### src/rtl/mcp_mem_arbiter.sv
// Two-port round-robin arbiter and sequencer for the unified MCP memory.
// Each grant runs a fixed IDLE -> ACCESS -> RESP sequence; read data is held per port.
module mcp_mem_arbiter #(
    parameter int WL = 32,
    parameter int AL = 9
) (
    input  logic          CLK,
    input  logic          RSTN,
    input  logic          A_REQ,
    input  logic          A_WE,
    input  logic [AL-1:0] A_ADDR,
    input  logic [WL-1:0] A_WD,
    output logic          A_ACK,
    output logic [WL-1:0] A_RD,
    input  logic          B_REQ,
    input  logic          B_WE,
    input  logic [AL-1:0] B_ADDR,
    input  logic [WL-1:0] B_WD,
    output logic          B_ACK,
    output logic [WL-1:0] B_RD,
    output logic          MWE,
    output logic [AL-1:0] MRA,
    output logic [WL-1:0] MWD,
    input  logic [WL-1:0] MRD
);

    typedef enum logic [1:0] {
        ST_IDLE   = 2'd0,
        ST_ACCESS = 2'd1,
        ST_RESP   = 2'd2
    } state_t;

    localparam logic OWN_A = 1'b0;
    localparam logic OWN_B = 1'b1;

    state_t          state_r;
    state_t          state_s;
    logic            owner_r;
    logic            last_gnt_r;
    logic            we_r;
    logic [AL-1:0]   mra_r;
    logic [WL-1:0]   mwd_r;
    logic            a_ack_r;
    logic            b_ack_r;
    logic [WL-1:0]   a_rd_r;
    logic [WL-1:0]   b_rd_r;

    logic            grant_s;
    logic            grant_b_s;
    logic            sel_we_s;
    logic [AL-1:0]   sel_addr_s;
    logic [WL-1:0]   sel_wd_s;

    // Arbitration: on a tie the port that did not win last time is granted.
    always_comb begin
        grant_s   = 1'b0;
        grant_b_s = 1'b0;
        if (A_REQ && B_REQ) begin
            grant_s   = 1'b1;
            grant_b_s = (last_gnt_r == OWN_A);
        end else if (A_REQ) begin
            grant_s   = 1'b1;
            grant_b_s = 1'b0;
        end else if (B_REQ) begin
            grant_s   = 1'b1;
            grant_b_s = 1'b1;
        end else begin
            grant_s   = 1'b0;
            grant_b_s = 1'b0;
        end
    end

    // Request mux selecting the granted port's transaction fields.
    always_comb begin
        sel_we_s   = 1'b0;
        sel_addr_s = {AL{1'b0}};
        sel_wd_s   = {WL{1'b0}};
        if (grant_b_s) begin
            sel_we_s   = B_WE;
            sel_addr_s = B_ADDR;
            sel_wd_s   = B_WD;
        end else begin
            sel_we_s   = A_WE;
            sel_addr_s = A_ADDR;
            sel_wd_s   = A_WD;
        end
    end

    // Next-state logic for the three-phase access sequence.
    always_comb begin
        state_s = state_r;
        case (state_r)
            ST_IDLE: begin
                if (grant_s) begin
                    state_s = ST_ACCESS;
                end else begin
                    state_s = ST_IDLE;
                end
            end
            ST_ACCESS: state_s = ST_RESP;
            ST_RESP:   state_s = ST_IDLE;
            default:   state_s = ST_IDLE;
        endcase
    end

    // State register.
    always_ff @(posedge CLK) begin
        if (!RSTN) begin
            state_r <= ST_IDLE;
        end else begin
            state_r <= state_s;
        end
    end

    // Transaction latch; fields are captured only at the grant edge.
    always_ff @(posedge CLK) begin
        if (!RSTN) begin
            owner_r    <= OWN_A;
            last_gnt_r <= OWN_B;
            we_r       <= 1'b0;
            mra_r      <= {AL{1'b0}};
            mwd_r      <= {WL{1'b0}};
        end else if ((state_r == ST_IDLE) && grant_s) begin
            owner_r    <= grant_b_s;
            last_gnt_r <= grant_b_s;
            we_r       <= sel_we_s;
            mra_r      <= sel_addr_s;
            mwd_r      <= sel_wd_s;
        end
    end

    // Completion pulses, raised for the single RESP cycle of the owner.
    always_ff @(posedge CLK) begin
        if (!RSTN) begin
            a_ack_r <= 1'b0;
            b_ack_r <= 1'b0;
        end else begin
            a_ack_r <= (state_r == ST_ACCESS) && (owner_r == OWN_A);
            b_ack_r <= (state_r == ST_ACCESS) && (owner_r == OWN_B);
        end
    end

    // Per-port read data, captured at the end of a read ACCESS cycle.
    always_ff @(posedge CLK) begin
        if (!RSTN) begin
            a_rd_r <= {WL{1'b0}};
            b_rd_r <= {WL{1'b0}};
        end else if ((state_r == ST_ACCESS) && !we_r) begin
            if (owner_r == OWN_B) begin
                b_rd_r <= MRD;
            end else begin
                a_rd_r <= MRD;
            end
        end
    end

    // RSTN gates the strobe directly so a reset during ACCESS blocks the write.
    assign MWE   = (state_r == ST_ACCESS) & we_r & RSTN;
    assign MRA   = mra_r;
    assign MWD   = mwd_r;
    assign A_ACK = a_ack_r;
    assign B_ACK = b_ack_r;
    assign A_RD  = a_rd_r;
    assign B_RD  = b_rd_r;

endmodule

### config.mk
export PLATFORM = asap7
export DESIGN_NAME = mcp_mem_arbiter
export DESIGN_NICKNAME = d
export VERILOG_FILES = /design/src/rtl/mcp_mem_arbiter.sv
export SDC_FILE = /design/constraint.sdc
export NUM_CORES = 1
export LEC_CHECK = 0
export BUFFER_PORTS_ARGS = -buffer_cell BUFx2_ASAP7_75t_R
export CORE_UTILIZATION = 54
export CORNER = TC
export DETAILED_ROUTE_END_ITERATION = 10
export PLACE_DENSITY = 0.87
export SLEW_MARGIN = 20
export SYNTH_ARGS = -nofsm -noshare
export SYNTH_HDL_FRONTEND = slang
export SYNTH_SLANG_ARGS = --single-unit
### constraint.sdc
# times in ps, capacitances in fF
create_clock -name CLK -period 620 [get_ports CLK]
set_input_delay 124 -clock CLK [delete_from_list [all_inputs] [get_ports CLK]]
set_output_delay 124 -clock CLK [all_outputs]
set_load 0.5 [all_outputs]
Yosys cells after proc, flatten, opt, wreduce, memory -nomap -nowiden
Index checks and enable logic that the tools add are counted.
{"block": "word_totals", "register_bits": 112, "inputBits": 120}
{"block": "op_classes", "eq_ne": 1, "n_mux": 10, "bitwise_logic": 4, "n_reduce_logical": 9}
{"op": "$mux W32", "n": 1}
{"op": "$mux W9", "n": 1}
{"op": "$mux W1", "n": 7}
{"op": "$logic_and A1 B1 Y1", "n": 5}
{"op": "$pmux W2 S2", "n": 1}
{"op": "$reduce_and A2 Y1", "n": 2}
{"op": "$and A1 B1 Y1", "n": 2}
{"op": "$eq A2 B1 Y1 const B", "n": 1}
{"op": "$logic_not A2 Y1", "n": 1}
{"op": "$not A1 Y1", "n": 2}
{"op": "$logic_not A1 Y1", "n": 1}

Logic depth before layout (Yosys ltp)
Gate-level depths: netlist of the first run.
{"block": "depth", "ltp_word": 5, "depth_mapped": 6, "depth_no_buf": 4}

Worst setup path after synthesis of the first run
Ideal clock, no wire load.
{"block": "synth_timing", "path_kind": "in2out", "start": "input RSTN", "end": "output MWE", "arrival_ps": 208.6, "t_required_ps": 496.0, "path_slack_ps": 287.4, "path_stages": 3, "path_buffers": 2, "cell_sequence": "BUFx2 > BUFx2 > AND3x1"}
{"block": "synth_via", "elab_chain_len": 1}
{"element": "start, declared", "line_no": "8", "source": "input logic RSTN,"}
{"element": "$and A1 B1 Y1", "line_no": "158", "source": "assign MWE = (state_r == ST_ACCESS) & we_r & RSTN;"}
{"element": "end, declared", "line_no": "21", "source": "output logic MWE,"}
Every way passes these cells.

Worst setup path in the final report of the first run
{"block": "layout_timing", "start": "register state_r[1]", "end": "output MWE"}
{"block": "layout_via", "elab_chain_len": 3}
{"element": "start, declared", "line_no": "36", "source": "state_t state_r;"}
{"element": "start signal, assigned", "line_no": "111", "source": "state_r <= state_s;"}
{"element": "$eq A2 B1 Y1", "line_no": "158"}
{"element": "$and A1 B1 Y1 (2 in a row)", "line_no": "158"}
Every way passes these cells.

==> results of run 1 <==
==> metrics by stage <==
stage / hold slack [ps] / total power, mW / setup slack (ps) / instance area, µm² / cells
2_1_floorplan: 56.3 / 0.327 / 287 / 71.5 / 544
3_3_place_gp: 59.4 / 0.359 / 179 / 86.4 / 811
3_5_place_dp: 58.4 / 0.361 / 173 / 86.4 / 811
4_1_cts: 58.1 / 0.457 / 248 / 87.9 / 825
5_1_grt: 60.8 / 0.471 / 273 / 88.4 / 829
6_report: 58.4 / 0.456 / 284 / 88.4 / 829
==> layout by cell type, fill, tap and decap left out, types with 2 or more instances in the layout <==
cell type and n:
OA211x2 106, OAI21x1 2, BUFx2 230, NOR2x1 2, AO221x1 39, BUFx3 3
AO221x2 3, NAND2x1 66, DFFHQNx1 112, OA21x2 2, AND2x2 45, AND3x1 3
BUFx4 9, BUFx6f 4, OR4x1 2, INVx1 112
==> power groups by stage <==
stage               logic [mW]  clock network (mW)  registers (mW)
floorplan               0.0717                   0           0.255
global placement         0.103                   0           0.256
detailed placement       0.105                   0           0.256
CTS                      0.105               0.104           0.247
global route             0.112               0.111           0.248
finish                   0.106               0.103           0.247
==> cell type report <==
cell class | count | share of cell area
Clock buffer | 14 | 0.0165
Inverter | 113 | 0.0562
Multi-Input combinational cell | 272 | 0.334
Sequential cell | 112 | 0.369
Tap cell | 84 | 0.0277
Timing Repair Buffer | 234 | 0.197
==> cell usage after synthesis, drive strengths merged <==
master and instances:
NAND2 66, INV 113, AO21 1, NOR2 2
AO221 42, AND3 3, BUF 47, DFFHQN 112
AND2 45, OA211 106, OR4 2, OR2 1
OA21 2, OAI21 2
==> layer usage <==
metal  share of wire  GRT usage  up-vias
M1                 -          -     2219
M2              0.34      0.211     2776
M3              0.44      0.187      477
M4              0.16     0.0704      106
M5             0.058     0.0485        0
M6                 0          0        0
M7                 0          0        -
==> worst max-delay path by stage <==
stage	to	slack, ps	cells past startpoint
2_1_floorplan	MWE	287	3
3_3_place_gp	MWD[20]	179	4
3_5_place_dp	MWD[20]	173	4
4_1_cts	MWD[20]	248	4
5_1_grt	MWE	273	4
6_report	MWE	284	4
==> registers in the layout, indices dropped and copies added, names as in the netlist <==
signal / cells
B_ACK: 1
MRA: 9
B_RD: 32
last_gnt_r: 1
owner_r: 1
A_RD: 32
we_r: 1
A_ACK: 1
state_r: 2
MWD: 32
==> cell families (layout without fill, tap and decap cells) <==
group	Yosys count	count (layout)	share of synthesized area
AOI/OAI and AO/OA	153	153	0.267
buffers and inverters	160	361	0.130
DFF	112	112	0.457
and+or+nand+nor	119	119	0.146
==> critical path: stages, from the launching register on <==
cell and delay (ps):
DFFHQNx1 57, INVx1 17, NOR2x1 24, AND3x1 28
BUFx2 19
==> flow_summary.yaml, run 1 <==
logic_synthesis:
  mappedNetlistArea_um2: 71.5
  syn-num-nets: 664
  yosysTopAreaCellShare: 0.457
  yosys-top-cells-area: "DFFHQNx1 46%, OA211x2 17%, NAND2x1 8.1%, AO221x1 8.0%, INVx1 6.9%"
  post-synth-top-area-cell: "DFFHQNx1"
  ys_warn_count: 1
  netlist_instances: 544
  synth-seq-cells: 112
  avgSynthCellArea_um2: 0.131
  ys_types: 18
  ys_seq_area_frac: 0.457
critical_path:
  cp.arrival_ps: 212
  cp_data_required_time_ps: 496
  r2r_end: "A_RD[13]"
  timing.rr.start: "owner_r"
  start_kind: "register"
  crit_fanout: 4
  crit_start: "state_r[1]"
  rrSetupSlack_ps: 331
  worstSetupPathType: "reg -> out"
  r2r_cells: 5
  end_kind: "output port"
cells_and_area:
  diodes: 0
  fin_util: 0.681
  nFillCells: 664
  multi_input_area_um2: 29.5
  nets: 862
  regArea_um2: 32.7
  syn_to_final_growth_pct: 23.7
  drive_gt1_frac: 0.546
power_and_ir_drop:
  comb_power_share: 0.233
  sw_frac_of_total: 0.255
  switching_power_uw: 116
  power_frac_clock: 0.225
  powerDensity_nw_per_um2: 5150
  cellLeakagePower_nw: 78.3
  p_int_uw: 340
  seq_power_share: 0.542
  ir_drop_mv: 2.09
sta:
  slew_viol_final: 0
  worst_pin_slew_ps: 219
  slew_headroom: 0.315
  rsz0062_at_grt: "false"
  tns_ps: 0
  fin_skew_ps: 4.34
  fmax_mhz: 2970
  hold_viol: 0
  fin_crit_ps: 336
  setup_violations: 0
  fin_crit_sh: 0.543
clock_network:
  clockBufferDepth: 2
  clk_latency_ps: 66
  hold_buffers: 0
  clockRootBuffer: "BUFx4"
  cts_setup_buffers: 0
  h-tree-depth: 3
  cts_buffers: 9
  cts.sinks: 112
  cts_tree: "built"
  post_cts_resized: 0
  clk_pin_slew_worst_paths_ps: 29
floorplan:
  coreArea_um2: 130
  num_rows: 42
  start_util: 0.551
  die_h_um: 13.5
  die_area_um2: 182
  die_width_um: 13.5
  num_io_pins: 228
grt:
  grt_pass1_vias: 5454
  overflow: 0
  grt_pass1_wl_um: 2470
  grt_use_total: 0.104
  grt_start_max_net_pins: 113
drt:
  wl_m4_um: 258
  first_iter_violations: 206
  wl_per_cell_um: 1.89
  first_pass_iters: 4
  wl_m3_um: 685
  postRouteWirelength_um: 1570
  dr_total_vias: 5578
  wl_m2_um: 533
  drc: 0
  ant_nets: 0
  drt-vias-per-instance: 6.73
worst_hold_path:
  min_from: "owner_r"
  worstHoldPathType: "reg -> reg"
  hold_depth: 1
  worstHoldEndpoint: "A_ACK"
place:
  port_buffers: 227
  globalplace.congestion: 0.574
  dpl.hpwl_um: 1150
status:
  outcome: "finished, final reports clean"
job:
  cap_violations: 0
(Power assumes the default switching activity.)
==> run 2: changes to the inputs <==
--- a/config.mk
+++ b/config.mk
@@ -5,11 +5,12 @@
 export SDC_FILE = /design/constraint.sdc
 export NUM_CORES = 1
 export LEC_CHECK = 0
+export ABC_AREA = 1
 export BUFFER_PORTS_ARGS = -buffer_cell BUFx2_ASAP7_75t_R
-export CORE_UTILIZATION = 54
+export CORE_UTILIZATION = 53
 export CORNER = TC
 export DETAILED_ROUTE_END_ITERATION = 10
-export PLACE_DENSITY = 0.87
+export PLACE_DENSITY = 0.83
 export SLEW_MARGIN = 20
 export SYNTH_ARGS = -nofsm -noshare
 export SYNTH_HDL_FRONTEND = slang
==> constraint.sdc (replaced) <==
# times in ps, capacitances in fF
create_clock -name CLK -period 330 [get_ports CLK]
set_input_delay 66 -clock CLK [delete_from_list [all_inputs] [get_ports CLK]]
set_output_delay 66 -clock CLK [all_outputs]
set_load 0.5 [all_outputs]
==> flow_summary.yaml, run 2 <==
power_and_ir_drop:
  ir_drop_mv: 2.74
  cellLeakagePower_nw: 91.5
  powerDensity_nw_per_um2: 8560
clock_network:
  cts_tree: "built"
  cts_buffers: 9
  clockBufferDepth: 2
  cts.sinks: 112
  clk_pin_slew_worst_paths_ps: 33
  h-tree-depth: 3
  clk_latency_ps: 68
  clockRootBuffer: "BUFx4"
  cts_setup_buffers: 0
drt:
  drt-vias-per-instance: 6.31
  drc: 0
  dr_total_vias: 6596
  ant_nets: 0
  wl_m2_um: 650
  wl_m4_um: 275
  postRouteWirelength_um: 1820
  wl_m3_um: 801
  wl_per_cell_um: 1.74
  first_iter_violations: 132
  first_pass_iters: 4
place:
  globalplace.congestion: 0.565
  port_buffers: 227
  dpl.hpwl_um: 1410
  dpl_worst_slack_ps: 76.1
  placed_area_um2: 109
logic_synthesis:
  yosys.cell_count.top_type: "INVx1"
  yosys-top-cells-count: "195 x INVx1, 150 x OAI21x1, 112 x DFFHQNx1, 107 x AOI21x1, 64 x NAND3x1"
  ys_types: 21
  synth-seq-cells: 112
  ys.flop_type: "DFFHQNx1"
  ys_warn_count: 1
  syn-num-nets: 865
  avgSynthCellArea_um2: 0.123
  postSynth.asyncResetShare: 0
  mappedNetlistArea_um2: 92.0
  post-synth-top-area-cell: "DFFHQNx1"
  netlist_instances: 745
  ys_seq_area_frac: 0.355
  yosysTopAreaCellShare: 0.355
  yosys-top-cells-area: "DFFHQNx1 36%, OAI21x1 19%, AOI21x1 14%, NAND3x1 11%, INVx1 9.3%"
floorplan:
  num_io_pins: 228
  coreArea_um2: 170
  die_area_um2: 230
  start_util: 0.541
  die_h_um: 15.2
  num_rows: 48
  die_width_um: 15.2
cells_and_area:
  diodes: 0
  multi_input_area_um2: 45.9
  drive_gt1_frac: 0.291
  fin_util: 0.653
  layout_common_cells: "228 x BUFx2, 193 x INVx1, 150 x OAI21x1, 110 x DFFHQNx1, 107 x AOI21x1"
  nFillCells: 910
  mostFrequentLayoutCell: "BUFx2"
  syn_to_final_growth_pct: 20.7
  regArea_um2: 32.7
  finalInstanceArea_um2: 111
  nets: 1064
critical_path:
  cp_data_required_time_ps: 264
  worstSetupPathType: "reg -> out"
  end_kind: "output port"
  cp.arrival_ps: 238
  crit_fanout: 5
  start_kind: "register"
worst_hold_path:
  worstHoldPathType: "in -> reg"
grt:
  grt_start_max_net_pins: 86
  grt_pass1_wl_um: 2930
  overflow: 0
  grt_use_total: 0.0984
  grt_pass1_vias: 6202
sta:
  fin_crit_sh: 0.922
  fmax_mhz: 3290
  whs_ps: 16.1
  worst_pin_slew_ps: 176
  hold_viol: 0
  rsz0062_at_grt: "false"
  fin_crit_ps: 304
  slew_headroom: 0.450
  timing.final.ws_setup_ps: 25.7
  tns_ps: 0
  setup_violations: 0
  slew_viol_final: 0
  fin_skew_ps: 4.92
status:
  outcome: "finished, final reports clean"
job:
  cap_violations: 0
[run 2: changes by cell type after synthesis, sizes merged, moves of 19 or more]
| cell | before | now |
|---|---|---|
| INV | 113 | 197 |
| OA211 | 106 | 0 |
| NAND3 | 0 | 64 |
| AO221 | 42 | 0 |
| AND2 | 45 | 2 |
| OAI21 | 2 | 150 |
| AOI21 | 0 | 107 |
| NAND2 | 66 | 47 |
[run 2: final cells by class]
class / count / area share
Timing Repair Buffer: 245 / 0.170
Tap cell: 96 / 0.0252
Clock buffer: 11 / 0.0129
Clock inverter: 5 / 0.00578
Inverter: 197 / 0.0785
Sequential cell: 112 / 0.295
Multi-Input combinational cell: 379 / 0.413
[run 2: metal layers]
metal	global-route usage	vias up	part of all wire
M1	-	2707	-
M2	0.214	3345	0.36
M3	0.174	429	0.44
M4	0.0604	115	0.15
M5	0.0395	0	0.051
M6	0	0	0
M7	0	-	0
[run 2: through the flow]
stage	power, mW	instances
after floorplan	0.670	745
after global placement	0.739	1029
after detailed placement	0.741	1029
after CTS	0.956	1045
after global routing	0.982	1045
final	0.951	1045
[run 2: logic make-up after synthesis]
group	share of synthesized area
simple gates	0.171
buf+inv	0.146
compound gates	0.327
flops	0.355
[run 2: final timing paths]
kind              start  endpoint  slack, ps  cells after the start
min            A_WD[25]   MWD[25]         16                      3
max          state_r[1]       MWE         26                      4
max reg2reg  state_r[0]   MWD[24]         76                      7
min reg2reg     A_RD[2]   A_RD[2]         62                      3
[run 2: report_power, final]
group	internal (mW)	switching, mW
logic	0.0978	0.175
registers	0.440	0.0102
clock network	0.0907	0.138
[run 2: critical path, cell delays in order, from the launching register on]
cell and delay [ps]:
DFFHQNx1 72, INVx3 21, NOR2x2 24, AND3x1 30
BUFx2 21
[run 2: what timing repair did]
action | 4_1_cts | 5_1_grt
hold buffers | 0 | 0
setup endpoints to repair | 0 | 1
gates resized for setup | 0 | 1
hold endpoints to repair | 0 | 0
==> run 3: changes to the inputs <==
--- a/config.mk
+++ b/config.mk
@@ -7,10 +7,11 @@
 export LEC_CHECK = 0
 export ABC_AREA = 1
 export BUFFER_PORTS_ARGS = -buffer_cell BUFx2_ASAP7_75t_R
-export CORE_UTILIZATION = 53
+export CORE_UTILIZATION = 54
 export CORNER = TC
+export CTS_BUF_LIST = BUFx4_ASAP7_75t_R
 export DETAILED_ROUTE_END_ITERATION = 10
-export PLACE_DENSITY = 0.83
+export PLACE_DENSITY = 0.84
 export SLEW_MARGIN = 20
 export SYNTH_ARGS = -nofsm -noshare
 export SYNTH_HDL_FRONTEND = slang
==> flow_summary.yaml, run 3 (same netlist as run 2, synthesis figures left out) <==
status:
  outcome: "finished, final reports clean"
drt:
  first_iter_violations: 150
  wl_per_cell_um: 1.75
  ant_nets: 0
  dr_total_vias: 6506
  first_pass_iters: 3
  drt-vias-per-instance: 6.24
  postRouteWirelength_um: 1820
  drc: 0
clock_network:
  post_cts_resized: 0
  cts.sinks: 112
  clk_pin_slew_worst_paths_ps: 33
  cts_tree: "built"
  cts_setup_buffers: 0
  clockRootBuffer: "BUFx4"
  cts_buffers: 9
  hold_buffers: 0
  clockBufferDepth: 2
  h-tree-depth: 3
  clk_latency_ps: 66
cells_and_area:
  nFillCells: 912
  nets: 1063
  mostFrequentLayoutCell: "BUFx2"
  syn_to_final_growth_pct: 19.8
  diodes: 0
  finalInstanceArea_um2: 110
  layout_common_cells: "227 x BUFx2, 193 x INVx1, 150 x OAI21x1, 110 x DFFHQNx1, 107 x AOI21x1"
  drive_gt1_frac: 0.288
floorplan:
  die_width_um: 15.1
  die_area_um2: 227
  start_util: 0.545
  num_rows: 48
  coreArea_um2: 169
  num_io_pins: 228
  die_h_um: 15.1
job:
  cap_violations: 0
critical_path:
  crit_fanout: 5
  end_kind: "output port"
  worstSetupPathType: "reg -> out"
  cp_data_required_time_ps: 264
  cp.arrival_ps: 251
  start_kind: "register"
place:
  dpl_worst_slack_ps: 59.3
  globalplace.congestion: 0.567
  dpl.hpwl_um: 1400
  port_buffers: 227
  placed_area_um2: 109
grt:
  grt_pass1_vias: 6231
  grt_pass1_wl_um: 2940
  gr-usage-m2: 0.205
  overflow: 0
  grt_use_m4: 0.0606
  use_m3: 0.187
  grt_use_total: 0.100
  grt_start_max_net_pins: 65
  top_usage_layer: "M2"
sta:
  whs_ps: 17.0
  worst_pin_slew_ps: 214
  tns_ps: 0
  fmax_mhz: 3160
  fin_crit_ps: 317
  hold_viol: 0
  fin_crit_sh: 0.960
  timing.final.ws_setup_ps: 13.2
  fin_skew_ps: 3.82
  setup_violations: 0
  slew_viol_final: 0
  rsz0062_at_grt: "false"
  slew_headroom: 0.330
power_and_ir_drop:
  powerDensity_nw_per_um2: 8310
  cellLeakagePower_nw: 90.4
  ir_drop_mv: 2.77
worst_hold_path:
  worstHoldPathType: "in -> reg"
## run 3: path summary, 6_finish.rpt
check             start      end  slack, ps  cells after the start
min reg2reg     B_RD[1]  B_RD[1]         62                      3
min            A_WD[25]  MWD[25]         17                      3
max reg2reg  state_r[0]  B_RD[9]         56                      5
max          state_r[0]      MWE         13                      3
## run 3: routing by layer
layer	wire length (µm)	vias up	part of all wire
M1	-	2704	-
M6	0	0	0
M3	831	418	0.46
M7	0	-	0
M4	264	113	0.14
M5	98	0	0.054
M2	627	3271	0.34
## run 3: critical path, stage by stage (launching register included)
cell and delay [ps]:
DFFHQNx1 83, NOR2x1 46, AND3x1 34, BUFx2 21
## run 3: area by class of cell
cell class	instances	area [µm²]	share of cell area
Timing Repair Buffer	244	18.7	0.170
Clock inverter	4	0.277	0.00252
Sequential cell	112	32.7	0.297
Clock buffer	11	1.12	0.0102
Tap cell	96	2.80	0.0254
Multi-Input combinational cell	379	45.8	0.416
Inverter	197	8.72	0.0792
## run 3: per-stage QoR
stage,std cells,total power [mW],util
6_report,1043,0.915,0.653
5_1_grt,1043,0.945,0.653
4_1_cts,1043,0.920,0.653
3_5_place_dp,1028,0.741,0.645
2_1_floorplan,745,0.670,-
3_3_place_gp,1028,0.739,0.645
## run 3: power breakdown
group	internal, mW	switching (mW)
Sequential	0.440	0.00968
Combinational	0.0975	0.175
Clock	0.0646	0.129
Total	0.602	0.313
